### src/rtl/uart_pkg.sv
// Shared types and constants for the parameterised UART transmitter.
package uart_pkg;

  typedef enum logic [2:0] {
    IDLE,
    START,
    DATA,
    PARITY,
    STOP
  } uart_state_e;

  localparam int PAR_NONE = 0;
  localparam int PAR_EVEN = 1;
  localparam int PAR_ODD  = 2;

  localparam int BYTE_W = 8;

  // Keep only the low 'bits' bits of a byte; upper bits are don't-care.
  function automatic logic [BYTE_W-1:0] mask_data(input logic [BYTE_W-1:0] b, input int bits);
    logic [BYTE_W-1:0] m;
    m = '0;
    for (int i = 0; i < BYTE_W; i++) begin
      if (i < bits) m[i] = b[i];
    end
    return m;
  endfunction

  // Parity bit over already-masked data: even -> XOR, odd -> inverted XOR.
  function automatic logic parity_of(input logic [BYTE_W-1:0] b, input int mode);
    return (mode == PAR_ODD) ? ~(^b) : ^b;
  endfunction

endpackage

### src/rtl/uart_tx_fifo.sv
// Small synchronous FIFO buffering bytes ahead of the transmitter.
// Push while full is honoured only when a pop happens on the same edge.
module uart_tx_fifo import uart_pkg::*; #(
  parameter int DEPTH = 4,
  parameter int WIDTH = BYTE_W
) (
  input  logic             clk,
  input  logic             reset_n,
  input  logic             push,
  input  logic             pop,
  input  logic [WIDTH-1:0] din,
  output logic [WIDTH-1:0] dout,
  output logic             full,
  output logic             empty
);

  localparam int AW = $clog2(DEPTH);

  logic [WIDTH-1:0] mem_q [DEPTH];
  logic [AW-1:0]    wr_q;
  logic [AW-1:0]    rd_q;
  logic [AW:0]      count_q;
  logic             do_push;
  logic             do_pop;

  assign full    = (count_q == (AW+1)'(DEPTH));
  assign empty   = (count_q == '0);
  assign do_pop  = pop && !empty;
  assign do_push = push && (!full || do_pop);
  assign dout    = mem_q[rd_q];

  // Pointer and occupancy bookkeeping; pointers wrap naturally (power-of-two depth).
  always_ff @(posedge clk) begin
    if (!reset_n) begin
      wr_q    <= '0;
      rd_q    <= '0;
      count_q <= '0;
    end else begin
      if (do_push) wr_q <= wr_q + AW'(1);
      if (do_pop)  rd_q <= rd_q + AW'(1);
      count_q <= count_q + (AW+1)'(do_push) - (AW+1)'(do_pop);
    end
  end

  // Storage needs no reset: entries are only read once the count says they are valid.
  always_ff @(posedge clk) begin
    if (do_push) mem_q[wr_q] <= din;
  end

endmodule

### src/rtl/uart_tx_param.sv
// Parameterised UART transmitter (start, DATA_BITS LSB first, optional parity, 1-2 stops).
// Optional feature: define UART_TX_FIFO_EN to buffer bytes in a FIFO_DEPTH-entry FIFO;
// otherwise a single holding register is used and bytes are accepted only in IDLE.
//
// state  | meaning
// IDLE   | line high, waiting for a byte
// START  | start bit (low) for one bit period
// DATA   | DATA_BITS data bits, LSB first
// PARITY | parity bit (skipped when PARITY=PAR_NONE)
// STOP   | STOP_BITS stop bits (high)
module uart_tx_param #(
  parameter int FREQUENCY  = 10000000,
  parameter int BAUD_RATE  = 9600,
  parameter int DATA_BITS  = 8,
  parameter int PARITY     = 0,
  parameter int STOP_BITS  = 1,
  parameter int FIFO_DEPTH = 4
) (
  input  logic       clk,
  input  logic       reset_n,
  input  logic       tx_dv,
  input  logic [7:0] tx_byte,
  output logic       tx_ready,
  output logic       tx_active,
  output logic       tx_serial,
  output logic       tx_done
);

  import uart_pkg::*;

  localparam int CLKS_PER_BIT = FREQUENCY / BAUD_RATE;
  localparam int CNT_W        = (CLKS_PER_BIT >= 2) ? $clog2(CLKS_PER_BIT) : 1;
  localparam logic [CNT_W-1:0] CNT_LAST = CNT_W'(CLKS_PER_BIT - 1);
  localparam logic [2:0]       IDX_LAST = 3'(DATA_BITS - 1);
  localparam logic             STOP_LAST = 1'(STOP_BITS - 1);

  if (CLKS_PER_BIT < 2) begin : g_bad_clks
    $error("uart_tx_param: FREQUENCY/BAUD_RATE must be at least 2");
  end
  if (DATA_BITS < 5 || DATA_BITS > 8) begin : g_bad_data
    $error("uart_tx_param: DATA_BITS must be 5..8");
  end
  if (PARITY < PAR_NONE || PARITY > PAR_ODD) begin : g_bad_parity
    $error("uart_tx_param: PARITY must be 0, 1 or 2");
  end
  if (STOP_BITS != 1 && STOP_BITS != 2) begin : g_bad_stop
    $error("uart_tx_param: STOP_BITS must be 1 or 2");
  end
  if (FIFO_DEPTH < 2 || (FIFO_DEPTH & (FIFO_DEPTH - 1)) != 0) begin : g_bad_depth
    $error("uart_tx_param: FIFO_DEPTH must be a power of two >= 2");
  end

  uart_state_e      state_q, state_d;
  logic [CNT_W-1:0] cnt_q, cnt_d;
  logic [2:0]       idx_q, idx_d;
  logic             stop_q, stop_d;
  logic [7:0]       shift_q, shift_d;
  logic             par_q, par_d;
  logic             serial_d;
  logic             done_d;
  logic             ready_q;
  logic             bit_end;
  logic             last_stop_end;
  logic             accept;
  logic             have_next;
  logic             load;
  logic [7:0]       next_byte;
  logic [7:0]       next_data;

  assign accept        = tx_dv && tx_ready;
  assign bit_end       = (cnt_q == CNT_LAST);
  assign last_stop_end = (state_q == STOP) && bit_end && (stop_q == STOP_LAST);
  assign load          = ((state_q == IDLE) || last_stop_end) && have_next;
  assign next_data     = mask_data(next_byte, DATA_BITS);
  assign tx_active     = (state_q != IDLE);

`ifdef UART_TX_FIFO_EN
  logic       fifo_push;
  logic       fifo_pop;
  logic       fifo_full;
  logic       fifo_empty;
  logic [7:0] fifo_dout;

  // A byte arriving when the FIFO is empty and the line is free bypasses the FIFO,
  // which keeps the one-cycle start latency from IDLE.
  assign fifo_pop  = load && !fifo_empty;
  assign fifo_push = accept && !(load && fifo_empty);
  assign have_next = !fifo_empty || accept;
  assign next_byte = fifo_empty ? tx_byte : fifo_dout;
  assign tx_ready  = ready_q && !fifo_full;

  uart_tx_fifo #(
    .DEPTH (FIFO_DEPTH),
    .WIDTH (8)
  ) u_fifo (
    .clk     (clk),
    .reset_n (reset_n),
    .push    (fifo_push),
    .pop     (fifo_pop),
    .din     (tx_byte),
    .dout    (fifo_dout),
    .full    (fifo_full),
    .empty   (fifo_empty)
  );
`else
  assign have_next = accept;
  assign next_byte = tx_byte;
  assign tx_ready  = ready_q && (state_q == IDLE);
`endif

  // Next-state and next-output logic; a load from IDLE or the final stop period wins.
  always_comb begin
    state_d  = state_q;
    cnt_d    = bit_end ? '0 : cnt_q + CNT_W'(1);
    idx_d    = idx_q;
    stop_d   = stop_q;
    shift_d  = shift_q;
    par_d    = par_q;
    serial_d = tx_serial;
    done_d   = 1'b0;
    case (state_q)
      IDLE: begin
        cnt_d    = '0;
        serial_d = 1'b1;
      end
      START: begin
        if (bit_end) begin
          state_d  = DATA;
          idx_d    = '0;
          serial_d = shift_q[0];
        end
      end
      DATA: begin
        if (bit_end) begin
          if (idx_q == IDX_LAST) begin
            if (PARITY != PAR_NONE) begin
              state_d  = uart_pkg::PARITY;
              serial_d = par_q;
            end else begin
              state_d  = STOP;
              stop_d   = 1'b0;
              serial_d = 1'b1;
            end
          end else begin
            idx_d    = idx_q + 3'd1;
            shift_d  = {1'b0, shift_q[7:1]};
            serial_d = shift_q[1];
          end
        end
      end
      uart_pkg::PARITY: begin
        if (bit_end) begin
          state_d  = STOP;
          stop_d   = 1'b0;
          serial_d = 1'b1;
        end
      end
      STOP: begin
        if (bit_end) begin
          if (stop_q == STOP_LAST) begin
            state_d  = IDLE;
            done_d   = 1'b1;
            serial_d = 1'b1;
          end else begin
            stop_d = 1'b1;
          end
        end
      end
      default: state_d = IDLE;
    endcase
    if (load) begin
      state_d  = START;
      cnt_d    = '0;
      serial_d = 1'b0;
      shift_d  = next_data;
      par_d    = parity_of(next_data, PARITY);
    end
  end

  // State, datapath and registered line outputs; ready_q keeps tx_ready low through reset.
  always_ff @(posedge clk) begin
    if (!reset_n) begin
      state_q   <= IDLE;
      cnt_q     <= '0;
      idx_q     <= '0;
      stop_q    <= 1'b0;
      shift_q   <= '0;
      par_q     <= 1'b0;
      tx_serial <= 1'b1;
      tx_done   <= 1'b0;
      ready_q   <= 1'b0;
    end else begin
      state_q   <= state_d;
      cnt_q     <= cnt_d;
      idx_q     <= idx_d;
      stop_q    <= stop_d;
      shift_q   <= shift_d;
      par_q     <= par_d;
      tx_serial <= serial_d;
      tx_done   <= done_d;
      ready_q   <= 1'b1;
    end
  end

endmodule

### config.mk
export PLATFORM = asap7
export DESIGN_NAME = uart_tx_param
export DESIGN_NICKNAME = d
export VERILOG_FILES = /design/src/rtl/uart_pkg.sv /design/src/rtl/uart_tx_fifo.sv /design/src/rtl/uart_tx_param.sv
export SDC_FILE = /design/constraint.sdc
export NUM_CORES = 1
export LEC_CHECK = 0
export BUFFER_PORTS_ARGS = -buffer_cell BUFx2_ASAP7_75t_R
export CAP_MARGIN = 25
export CORE_MARGIN = 1.5
export CORE_UTILIZATION = 58
export CORNER = BC
export CTS_CLUSTER_SIZE = 12
export DETAILED_ROUTE_END_ITERATION = 8
export GPL_TIMING_DRIVEN = 0
export PLACE_DENSITY = 0.8
export SLEW_MARGIN = 25
export SYNTH_ARGS = -nofsm -noshare
export SYNTH_HDL_FRONTEND = slang
export SYNTH_SLANG_ARGS = --single-unit
### constraint.sdc
# times in ps, capacitances in fF
create_clock -name clk -period 220 [get_ports clk]
set_input_delay 22 -clock clk [delete_from_list [all_inputs] [get_ports clk]]
set_output_delay 22 -clock clk [all_outputs]
set_load 2 [all_outputs]
==> results of run 1 <==
cells in the final DEF (no fill, tap or decap), types with 3 or more instances in the layout:
cell type and n:
INVx1 21, NAND2x1 7, AO21x1 9, XOR2x2 3, OA21x2 3, AOI21x1 3, NOR2x1 4, AND2x2 11
OA211x2 10, AND4x1 4, OR3x1 9, DFFHQNx1 28, BUFx2 24, AND3x1 17, OAI21x1 5
cell type report:
type                       instances  area [sq um]
buffer                             5         0.437
fill                             176          10.3
sequential                        28          8.16
multi-input combinational        101          10.6
inverter                          21         0.919
tap                               42          1.22
timing repair buffer              17          1.24
clock buffer                       3         0.219
critical path: stages (launching register included):
cell and delay [ps]:
DFFHQNx1 57, AND2x2 27, AND4x1 32, BUFx2 26
INVx1 19, AO21x1 19, OA211x2 22
sequential cells by signal, summed over array words and instances (netlist names):
register,flops
tx_done,1
tx_serial,1
shift_q,8
state_q,3
idx_q,3
ready_q,1
cnt_q,11
layer usage:
metal,vias to the layer above,wire length (um),track usage
M7,-,0,0
M6,0,0,0
M5,0,13,0.0199
M4,12,19,0.0152
M3,67,154,0.101
M2,735,124,0.116
M1,577,-,-
stage by stage:
| step | hold slack [ps] | util | area (sq um) | power, mW | worst slack [ps] |
|---|---|---|---|---|---|
| global route | 8.56 | 0.690 | 22.8 | 0.326 | 11.9 |
| floorplan | 12.8 | - | 20.1 | 0.241 | 24.6 |
| global placement | 30.9 | 0.676 | 22.4 | 0.250 | 14.4 |
| finish | 9.18 | 0.690 | 22.8 | 0.318 | 18.8 |
| CTS | 0.0497 | 0.687 | 22.7 | 0.319 | 19.6 |
| detailed placement | 30.7 | 0.676 | 22.4 | 0.251 | 14.8 |
logic make-up (layout without fill, tap and decap cells):
kind of cell | count (synthesis) | count (layout) | share of synthesized area
DFF | 28 | 28 | 0.406
xor gates and xnor gates | 4 | 4 | 0.0326
and+or+nand+nor | 64 | 64 | 0.311
AOI/OAI and AO/OA | 33 | 33 | 0.183
buffers and inverters | 26 | 46 | 0.0674
power by group:
part | internal (mW) | total [mW] | switching, mW
Sequential | 0.197 | 0.200 | 0.00296
Clock | 0.0188 | 0.0739 | 0.0550
Combinational | 0.0233 | 0.0439 | 0.0206
Total | 0.239 | 0.318 | 0.0786
path summary, 6_finish.rpt:
check | depth (start not counted) | to | slack [ps] | startpoint
max reg2reg | 6 | shift_q[3]$_SDFFE_PN0P_ | 19 | state_q[2]$_SDFFE_PP0P_
max | 6 | shift_q[3]$_SDFFE_PN0P_ | 19 | state_q[2]$_SDFFE_PP0P_
min | 4 | shift_q[5]$_SDFFE_PN0P_ | 9 | tx_byte[5]
min reg2reg | 3 | tx_serial$_SDFFE_PN1P_ | 46 | tx_serial$_SDFFE_PN1P_
what timing repair did:
item                                   in CTS  in global routing
setup buffers                               0                  0
hold buffers                                2                  1
setup endpoints to repair                   0                  0
endpoints found under the hold margin       2                  1
resized for setup                           0                  0
==> results.py, run 1 <==
metrics = {
    "status": {
        "outcome": "completed",
    },
    "timing": {
        "drv_slew": 0,
        "rsz0062_at_grt": "no",
        "worst_slew_pin_slew_ps": 45.4,
        "relSlewSlack": 0.858,
        "finalCritPeriodShare": 0.914,
        "setup-tns-final_ps": 0,
        "timing.fmax_mhz": 4970,
        "setup_viol": 0,
        "min_period_ps": 201,
        "finalHoldViolations": 0,
        "fin_skew_ps": 3.43,
    },
    "hold_path": {
        "hold_path.class": "input pin to flip-flop",
    },
    "global_route": {
        "grt_max_degree": 15,
        "grt_pass1_wl_um": 543,
        "grt_use_total": 0.0517,
        "grt_pass1_vias": 1321,
        "grt_overflow": 0,
    },
    "synthesis": {
        "synth_largest_area_cell": "DFFHQNx1",
        "avgSynthCellArea_sq_um": 0.130,
        "yosysWarnings": 1,
        "syn_inst": 155,
        "synth_commonest_cells": "28 x DFFHQNx1, 21 x INVx1, 17 x AND3x1, 11 x AND2x2, 10 x OA211x2",
        "synth.cell_area_sq_um": 20.1,
        "ys_types": 32,
        "syn-num-nets": 166,
        "synth_most_common_cell": "DFFHQNx1",
        "netlist.area_leader.share": 0.406,
        "synth_seq_cells": 28,
        "yosysSeqAreaShare": 0.406,
        "yosys-top-cells-area": "DFFHQNx1 41%, AND3x1 7.4%, OA211x2 5.8%",
        "synth_ff_type": "DFFHQNx1",
        "synthArstFlopShare": 0,
    },
    "routing": {
        "drt-initial-drc-count": 55,
        "postRouteAntennaNets": 0,
        "wirelength_um": 313,
        "drc": 0,
        "first_pass_iters": 3,
        "drt-wirelength-per-cell_um": 1.44,
        "vias_per_cell": 6.41,
        "vias": 1391,
    },
    "clock_network": {
        "cts.sinks": 28,
        "insertion_delay_ps": 38,
        "tritoncts": "built",
        "root_buffer": "BUFx2",
        "clockBufferDepth": 2,
        "cts_buffers": 3,
        "clkSlewWorstSetupHoldPaths_ps": 32,
        "htreeDepth": 1,
    },
    "die": {
        "core_area_sq_um": 33.1,
        "die_height_um": 8.89,
        "placementRows": 21,
        "die_w_um": 8.89,
        "dieArea_sq_um": 79.0,
        "boundaryPins": 15,
        "initial_core_util": 0.608,
    },
    "cells_and_area": {
        "fin_cells": 217,
        "syn_to_final_growth_pct": 13.3,
        "diodes": 0,
        "layout.nets": 188,
        "drive_above_1_share": 0.354,
    },
    "pwr": {
        "power_leakage_nw": 14.9,
        "ir_drop_mv": 8.32,
        "powerDensity_nw_per_um2": 13900,
    },
    "run": {
        "drv_cap": 0,
    },
    "worst_setup_path": {
        "worstPathRequired_ps": 260,
        "startpoint_type": "flip-flop",
        "end_kind": "flip-flop",
        "path_max_fanout": 10,
        "criticalPathCategory": "flip-flop to flip-flop",
        "cp.arrival_ps": 241,
    },
    "placement": {
        "gp_congestion": 0.467,
        "dp.cells": 211,
        "hpwl_um": 237,
        "portBuffers": 14,
    },
}
Power figures use the tool's default switching activity.
==> run 2: changes to the inputs <==
--- a/config.mk
+++ b/config.mk
@@ -14,6 +14,7 @@
 export DETAILED_ROUTE_END_ITERATION = 8
 export GPL_TIMING_DRIVEN = 0
 export PLACE_DENSITY = 0.8
+export REMOVE_ABC_BUFFERS = 1
 export SLEW_MARGIN = 25
 export SYNTH_ARGS = -nofsm -noshare
 export SYNTH_HDL_FRONTEND = slang
==> run 2 against run 1 <==
Effect of this change: global-route usage shrank 0.39 points; non-clock buffer count decreased by 6; combinational power down 4%; cell area fell by 2.2%; worst setup slack got worse by 12 ps; die area is the same; utilization down 1.5 points; via count decreased by 4.0%; worst hold slack lost 1.5 ps; power down 0.96%; sequential cell count is the same; sequential power about the same.
==> results.py, run 2 (synthesized netlist as in run 1, its figures left out) <==
metrics = {
    "timing": {
        "setup-tns-final_ps": 0,
        "finalCritPeriodShare": 0.971,
        "setup_viol": 0,
        "drv_slew": 0,
        "rsz0062_at_grt": "no",
        "min_period_ps": 214,
        "finalHoldViolations": 0,
        "fin_skew_ps": 3.64,
        "relSlewSlack": 0.781,
        "fin_ws_ps": 6.49,
        "whs_ps": 7.67,
        "worst_slew_pin_slew_ps": 69.9,
        "timing.fmax_mhz": 4680,
    },
    "routing": {
        "vias": 1335,
        "wirelength_um": 293,
        "dr_wl_m3_um": 136,
        "drt-wirelength-per-cell_um": 1.39,
        "vias_per_cell": 6.33,
        "drt-m2-wl_um": 122,
        "first_pass_iters": 3,
        "drc": 0,
        "postRouteAntennaNets": 0,
        "wl_m4_um": 22,
        "drt-initial-drc-count": 32,
    },
    "worst_setup_path": {
        "end_kind": "flip-flop",
        "reg2reg_depth": 5,
        "r2r_start": "cnt_q[6]$_SDFF_PP0_",
        "worstPathRequired_ps": 257,
        "rrSetupSlack_ps": 6,
        "startpoint_type": "flip-flop",
        "criticalPathCategory": "flip-flop to flip-flop",
        "path_max_fanout": 11,
        "r2r_end": "shift_q[1]$_SDFFE_PN0P_",
        "cp.arrival_ps": 251,
    },
    "clock_network": {
        "tritoncts": "built",
        "root_buffer": "BUFx2",
        "insertion_delay_ps": 37,
        "cts.sinks": 28,
        "clkSlewWorstSetupHoldPaths_ps": 32,
        "clockBufferDepth": 2,
        "htreeDepth": 1,
        "cts_buffers": 3,
    },
    "placement": {
        "dp.cells": 206,
        "detailed_place.area_sq_um": 21.9,
        "gp_congestion": 0.490,
        "portBuffers": 14,
        "place_ws_ps": -19.4,
        "hpwl_um": 224,
    },
    "cells_and_area": {
        "post-route-cell-area_sq_um": 22.3,
        "layout_commonest_cell": "DFFHQNx1",
        "largest_reg_flops": 11,
        "diodes": 0,
        "fin_cells": 211,
        "syn_to_final_growth_pct": 10.9,
        "largest_register": "cnt_q",
        "final_cell_mix": "28 x DFFHQNx1, 21 x INVx1, 19 x BUFx2",
        "reg_top3": "cnt_q (11), shift_q (8)",
        "layout.nets": 182,
        "n_fill_cell": 172,
        "drive_above_1_share": 0.337,
        "finish.utilization": 0.675,
    },
    "pwr": {
        "power_leakage_nw": 14.5,
        "powerDensity_nw_per_um2": 14100,
        "p_total_mw": 0.315,
        "ir_drop_mv": 8.34,
    },
    "global_route": {
        "grt_pass1_vias": 1251,
        "grt_pass1_wl_um": 507,
        "grt_use_total": 0.0478,
        "grt_overflow": 0,
        "grt_max_degree": 24,
    },
    "hold_path": {
        "hold_end": "ready_q$_DFF_P_",
        "hp-start": "reset_n",
        "hold_depth": 2,
        "hold_path.class": "input pin to flip-flop",
    },
    "die": {
        "initial_core_util": 0.608,
        "die_w_um": 8.89,
        "dieArea_sq_um": 79.0,
        "boundaryPins": 15,
        "core_area_sq_um": 33.1,
        "placementRows": 21,
        "die_height_um": 8.89,
    },
    "status": {
        "outcome": "completed",
    },
    "run": {
        "drv_cap": 0,
    },
}
[run 2: cell count changes in the layout (fill, tap and decap cells not counted)]
cell,before,now
BUFx6f,1,0
AND4x1,4,3
AND4x2,1,2
BUFx2,24,19
[run 2: where the power goes]
part	total [mW]	switching (mW)	internal, mW
clock network	0.0728	0.0539	0.0188
registers	0.200	0.00302	0.197
logic	0.0420	0.0199	0.0220
total	0.315	0.0769	0.238
[run 2: metal layers]
layer,up-vias,part of all wire,GRT usage
M1,565,-,-
M2,698,0.42,0.107
M3,60,0.46,0.0888
M4,12,0.075,0.0178
M5,0,0.041,0.0205
M6,0,0,0
M7,-,0,0
[run 2: worst max-delay path, stage by stage (launching register included)]
cell and delay [ps]:
DFFHQNx1 56, AND3x1 25, AND5x2 35, AND3x1 45, NOR2x2 23, OA211x2 26
[run 2: final cells by class]
| cell class | count | area, sq um | area share |
|---|---|---|---|
| multi-input cells | 101 | 10.6 | 0.476 |
| flip-flops and latches | 28 | 8.16 | 0.366 |
| clock buffers | 3 | 0.219 | 0.00980 |
| inverters | 21 | 0.919 | 0.0412 |
| well taps | 42 | 1.22 | 0.0549 |
| repair buffers | 16 | 1.17 | 0.0523 |
[run 2: worst max path at each step]
stage / from / end / slack, ps / cells after the start
4_1_cts: cnt_q[6]$_SDFF_PP0_ / shift_q[1]$_SDFFE_PN0P_ / 9 / 5
2_1_floorplan: state_q[2]$_SDFFE_PP0P_ / shift_q[0]$_SDFFE_PN0P_ / -1 / 5
3_3_place_gp: state_q[2]$_SDFFE_PP0P_ / shift_q[1]$_SDFFE_PN0P_ / -19 / 5
6_report: cnt_q[6]$_SDFF_PP0_ / shift_q[1]$_SDFFE_PN0P_ / 6 / 5
5_1_grt: cnt_q[6]$_SDFF_PP0_ / shift_q[1]$_SDFFE_PN0P_ / 0.05 / 5
3_5_place_dp: state_q[2]$_SDFFE_PP0P_ / shift_q[1]$_SDFFE_PN0P_ / -19 / 5
[run 2: repair_timing]
item	in CTS	in global routing
resized for setup	1	0
endpoints found under the setup margin	6	0
hold buffers	2	0
hold endpoints to repair	2	0
setup buffers	0	0
==> run 3: changes to the inputs <==
--- a/config.mk
+++ b/config.mk
@@ -5,15 +5,16 @@
 export SDC_FILE = /design/constraint.sdc
 export NUM_CORES = 1
 export LEC_CHECK = 0
+export ABC_AREA = 1
 export BUFFER_PORTS_ARGS = -buffer_cell BUFx2_ASAP7_75t_R
 export CAP_MARGIN = 25
 export CORE_MARGIN = 1.5
-export CORE_UTILIZATION = 58
+export CORE_UTILIZATION = 60
 export CORNER = BC
 export CTS_CLUSTER_SIZE = 12
 export DETAILED_ROUTE_END_ITERATION = 8
 export GPL_TIMING_DRIVEN = 0
-export PLACE_DENSITY = 0.8
+export PLACE_DENSITY = 0.81
 export REMOVE_ABC_BUFFERS = 1
 export SLEW_MARGIN = 25
 export SYNTH_ARGS = -nofsm -noshare
==> run 3 against run 2 <==
Effect of this change: first-iteration DRC count is 16% lower; fmax is 1.7% higher; sequential share of layout area is 7.6 points lower; critical path depth is 1 higher; sequential power hardly changed; global-route usage is 1.1 points higher; wire length is 40% higher.
==> results.py, run 3 <==
metrics = {
    "synthesis": {
        "yosysSeqAreaShare": 0.321,
        "synth_comb_area_leader": "simple AND/OR/NAND/NOR gates",
        "synth_ff_type": "DFFHQNx1",
        "ys_types": 22,
        "syn_inst": 213,
        "synthSimpleGateAreaFrac": 0.366,
        "synth_fa_ha_area_frac": 0,
        "synthXorXnorAreaFrac": 0.0126,
        "yosysWarnings": 1,
        "synth_seq_cells": 28,
        "synthArstFlopShare": 0,
        "synth.cell_area_sq_um": 25.4,
        "synth_largest_area_cell": "DFFHQNx1",
        "netlist.area_leader.share": 0.321,
        "synth_most_common_cell": "INVx1",
        "synth_commonest_cells": "40 x INVx1, 37 x NOR2x1, 28 x DFFHQNx1, 27 x OAI21x1, 20 x NAND2x1",
        "synth_compound_area_frac": 0.228,
        "avgSynthCellArea_sq_um": 0.119,
        "yosys-top-cells-area": "DFFHQNx1 32%, NOR2x1 13%, OAI21x1 12%",
    },
    "worst_setup_path": {
        "r2r_end": "shift_q[3]$_SDFFE_PN0P_",
        "rrSetupSlack_ps": 10,
        "crit_start": "state_q[1]$_SDFFE_PP0P_",
        "reg2reg_depth": 6,
        "worstPathRequired_ps": 253,
        "path_max_fanout": 8,
        "end_kind": "flip-flop",
        "cp.arrival_ps": 242,
        "r2r_start": "state_q[1]$_SDFFE_PP0P_",
        "startpoint_type": "flip-flop",
        "criticalPathCategory": "flip-flop to flip-flop",
    },
    "cells_and_area": {
        "final_cell_mix": "40 x INVx1, 37 x NOR2x1, 28 x DFFHQNx1",
        "layout.nets": 244,
        "diodes": 0,
        "layout_commonest_cell": "INVx1",
        "largest_register": "cnt_q",
        "reg_top3": "cnt_q (11), shift_q (8)",
        "drive_above_1_share": 0.151,
        "largest_reg_flops": 11,
        "syn_to_final_growth_pct": 10.7,
    },
    "routing": {
        "wirelength_um": 409,
        "vias": 1732,
        "drt-initial-drc-count": 27,
        "vias_per_cell": 6.23,
        "first_pass_iters": 2,
        "drt-wirelength-per-cell_um": 1.47,
        "drc": 0,
        "postRouteAntennaNets": 0,
    },
    "global_route": {
        "grt_pass1_wl_um": 707,
        "grt_overflow": 0,
        "grt_use_total": 0.0586,
        "grt_pass1_vias": 1712,
        "grt_max_degree": 17,
    },
    "status": {
        "outcome": "completed",
    },
    "pwr": {
        "p_sw_frac": 0.306,
        "p_int_mw": 0.241,
        "pwr-share-seq": 0.582,
        "clockPowerShare": 0.241,
        "powerDensity_nw_per_um2": 12400,
        "p_switching_mw": 0.106,
        "power_leakage_nw": 15.9,
        "ir_drop_mv": 5.20,
        "p_comb_frac": 0.178,
    },
    "timing": {
        "fin_skew_ps": 4.84,
        "drv_slew": 0,
        "finalCritPeriodShare": 0.954,
        "setup-tns-final_ps": 0,
        "setup_viol": 0,
        "finalHoldViolations": 0,
        "whs_ps": 5.65,
        "timing.fmax_mhz": 4760,
        "rsz0062_at_grt": "no",
        "worst_slew_pin_slew_ps": 73.5,
        "relSlewSlack": 0.770,
        "min_period_ps": 210,
    },
    "clock_network": {
        "clockBufferDepth": 2,
        "cts.sinks": 28,
        "cts_buffers": 3,
        "clkSlewWorstSetupHoldPaths_ps": 38,
        "htreeDepth": 1,
        "insertion_delay_ps": 40,
        "root_buffer": "BUFx2",
        "tritoncts": "built",
        "ctsResizeCount": 0,
    },
    "hold_path": {
        "hp-start": "tx_byte[1]",
        "hold_end": "shift_q[1]$_SDFFE_PN0P_",
        "hold_depth": 5,
        "hold_path.class": "input pin to flip-flop",
    },
    "die": {
        "initial_core_util": 0.631,
        "die_w_um": 9.51,
        "dieArea_sq_um": 90.4,
        "die_height_um": 9.51,
        "placementRows": 23,
        "core_area_sq_um": 40.2,
        "boundaryPins": 15,
    },
    "placement": {
        "hpwl_um": 333,
        "portBuffers": 14,
        "gp_congestion": 0.511,
    },
    "run": {
        "drv_cap": 0,
    },
}
==> run 3: cell count changes after synthesis, sizes merged, moves of 9 or more <==
| cell | before | now |
|---|---|---|
| OAI21 | 5 | 27 |
| NOR2 | 5 | 38 |
| AND3 | 17 | 8 |
| NAND2 | 7 | 22 |
| OR3 | 10 | 1 |
| NAND3 | 0 | 10 |
| OA211 | 10 | 0 |
| INV | 21 | 40 |
==> run 3: cell type report <==
cell class,instances,area (sq um)
multi-input cells,144,15.4
repair buffers,16,1.17
well taps,46,1.34
inverters,40,1.75
flip-flops and latches,28,8.16
fillers,227,12.1
clock buffers,3,0.219
clock inverters,1,0.0729
==> run 3: timing repair <==
| action | 4_1_cts | 5_1_grt |
|---|---|---|
| hold endpoints to repair | 2 | 0 |
| setup buffers | 0 | 0 |
| hold buffers | 2 | 0 |
==> run 3: per-layer routing <==
| layer | up-vias | track usage | routed length (um) |
|---|---|---|---|
| M6 | 0 | 0 | 0 |
| M4 | 13 | 0.0119 | 21 |
| M1 | 713 | - | - |
| M7 | - | 0 | 0 |
| M2 | 944 | 0.125 | 162 |
| M5 | 0 | 0.0142 | 13 |
| M3 | 62 | 0.131 | 211 |
==> run 3: power groups by stage <==
| stage | logic (mW) | registers, mW | clock network [mW] |
|---|---|---|---|
| 6_report | 0.0617 | 0.202 | 0.0837 |
| 5_1_grt | 0.0647 | 0.202 | 0.0877 |
| 4_1_cts | 0.0619 | 0.202 | 0.0846 |
| 3_5_place_dp | 0.0610 | 0.209 | 0 |
| 3_3_place_gp | 0.0601 | 0.209 | 0 |
| 2_1_floorplan | 0.0486 | 0.209 | 0 |
==> run 3: metrics by stage <==
| stage | std cells | worst slack, ps | power [mW] | instance area (sq um) | util |
|---|---|---|---|---|---|
| 2_1_floorplan | 212 | 28.6 | 0.258 | 25.3 | - |
| 3_3_place_gp | 272 | 15.7 | 0.269 | 27.7 | 0.688 |
| 3_5_place_dp | 272 | 13.6 | 0.270 | 27.7 | 0.688 |
| 4_1_cts | 278 | 12.4 | 0.349 | 28.1 | 0.699 |
| 5_1_grt | 278 | 2.40 | 0.355 | 28.1 | 0.699 |
| 6_report | 278 | 10.0 | 0.348 | 28.1 | 0.699 |
==> run 3: worst max-delay path: stages (launching register included) <==
cell,delay [ps]
DFFHQNx1,61
AND3x1,25
NAND2x2,21
NOR2x1,23
AOI21x1,40
NOR2x1,19
NOR2x1,10
==> run 3: worst max path at each step <==
stage,depth (start not counted),endpoint
final,6,shift_q[3]$_SDFFE_PN0P_
after detailed placement,6,shift_q[5]$_SDFFE_PN0P_
after CTS,6,shift_q[3]$_SDFFE_PN0P_
after global routing,6,shift_q[5]$_SDFFE_PN0P_
after floorplan,6,shift_q[0]$_SDFFE_PN0P_
after global placement,6,shift_q[4]$_SDFFE_PN0P_
==> run 3: cell families (layout without fill, tap and decap cells) <==
kind of cell              after synthesis  after routing
AOI/OAI and AO/OA                      52             52
DFF                                    28             28
xor gates and xnor gates                2              2
buffers and inverters                  41             60
and+or+nand+nor                        90             90
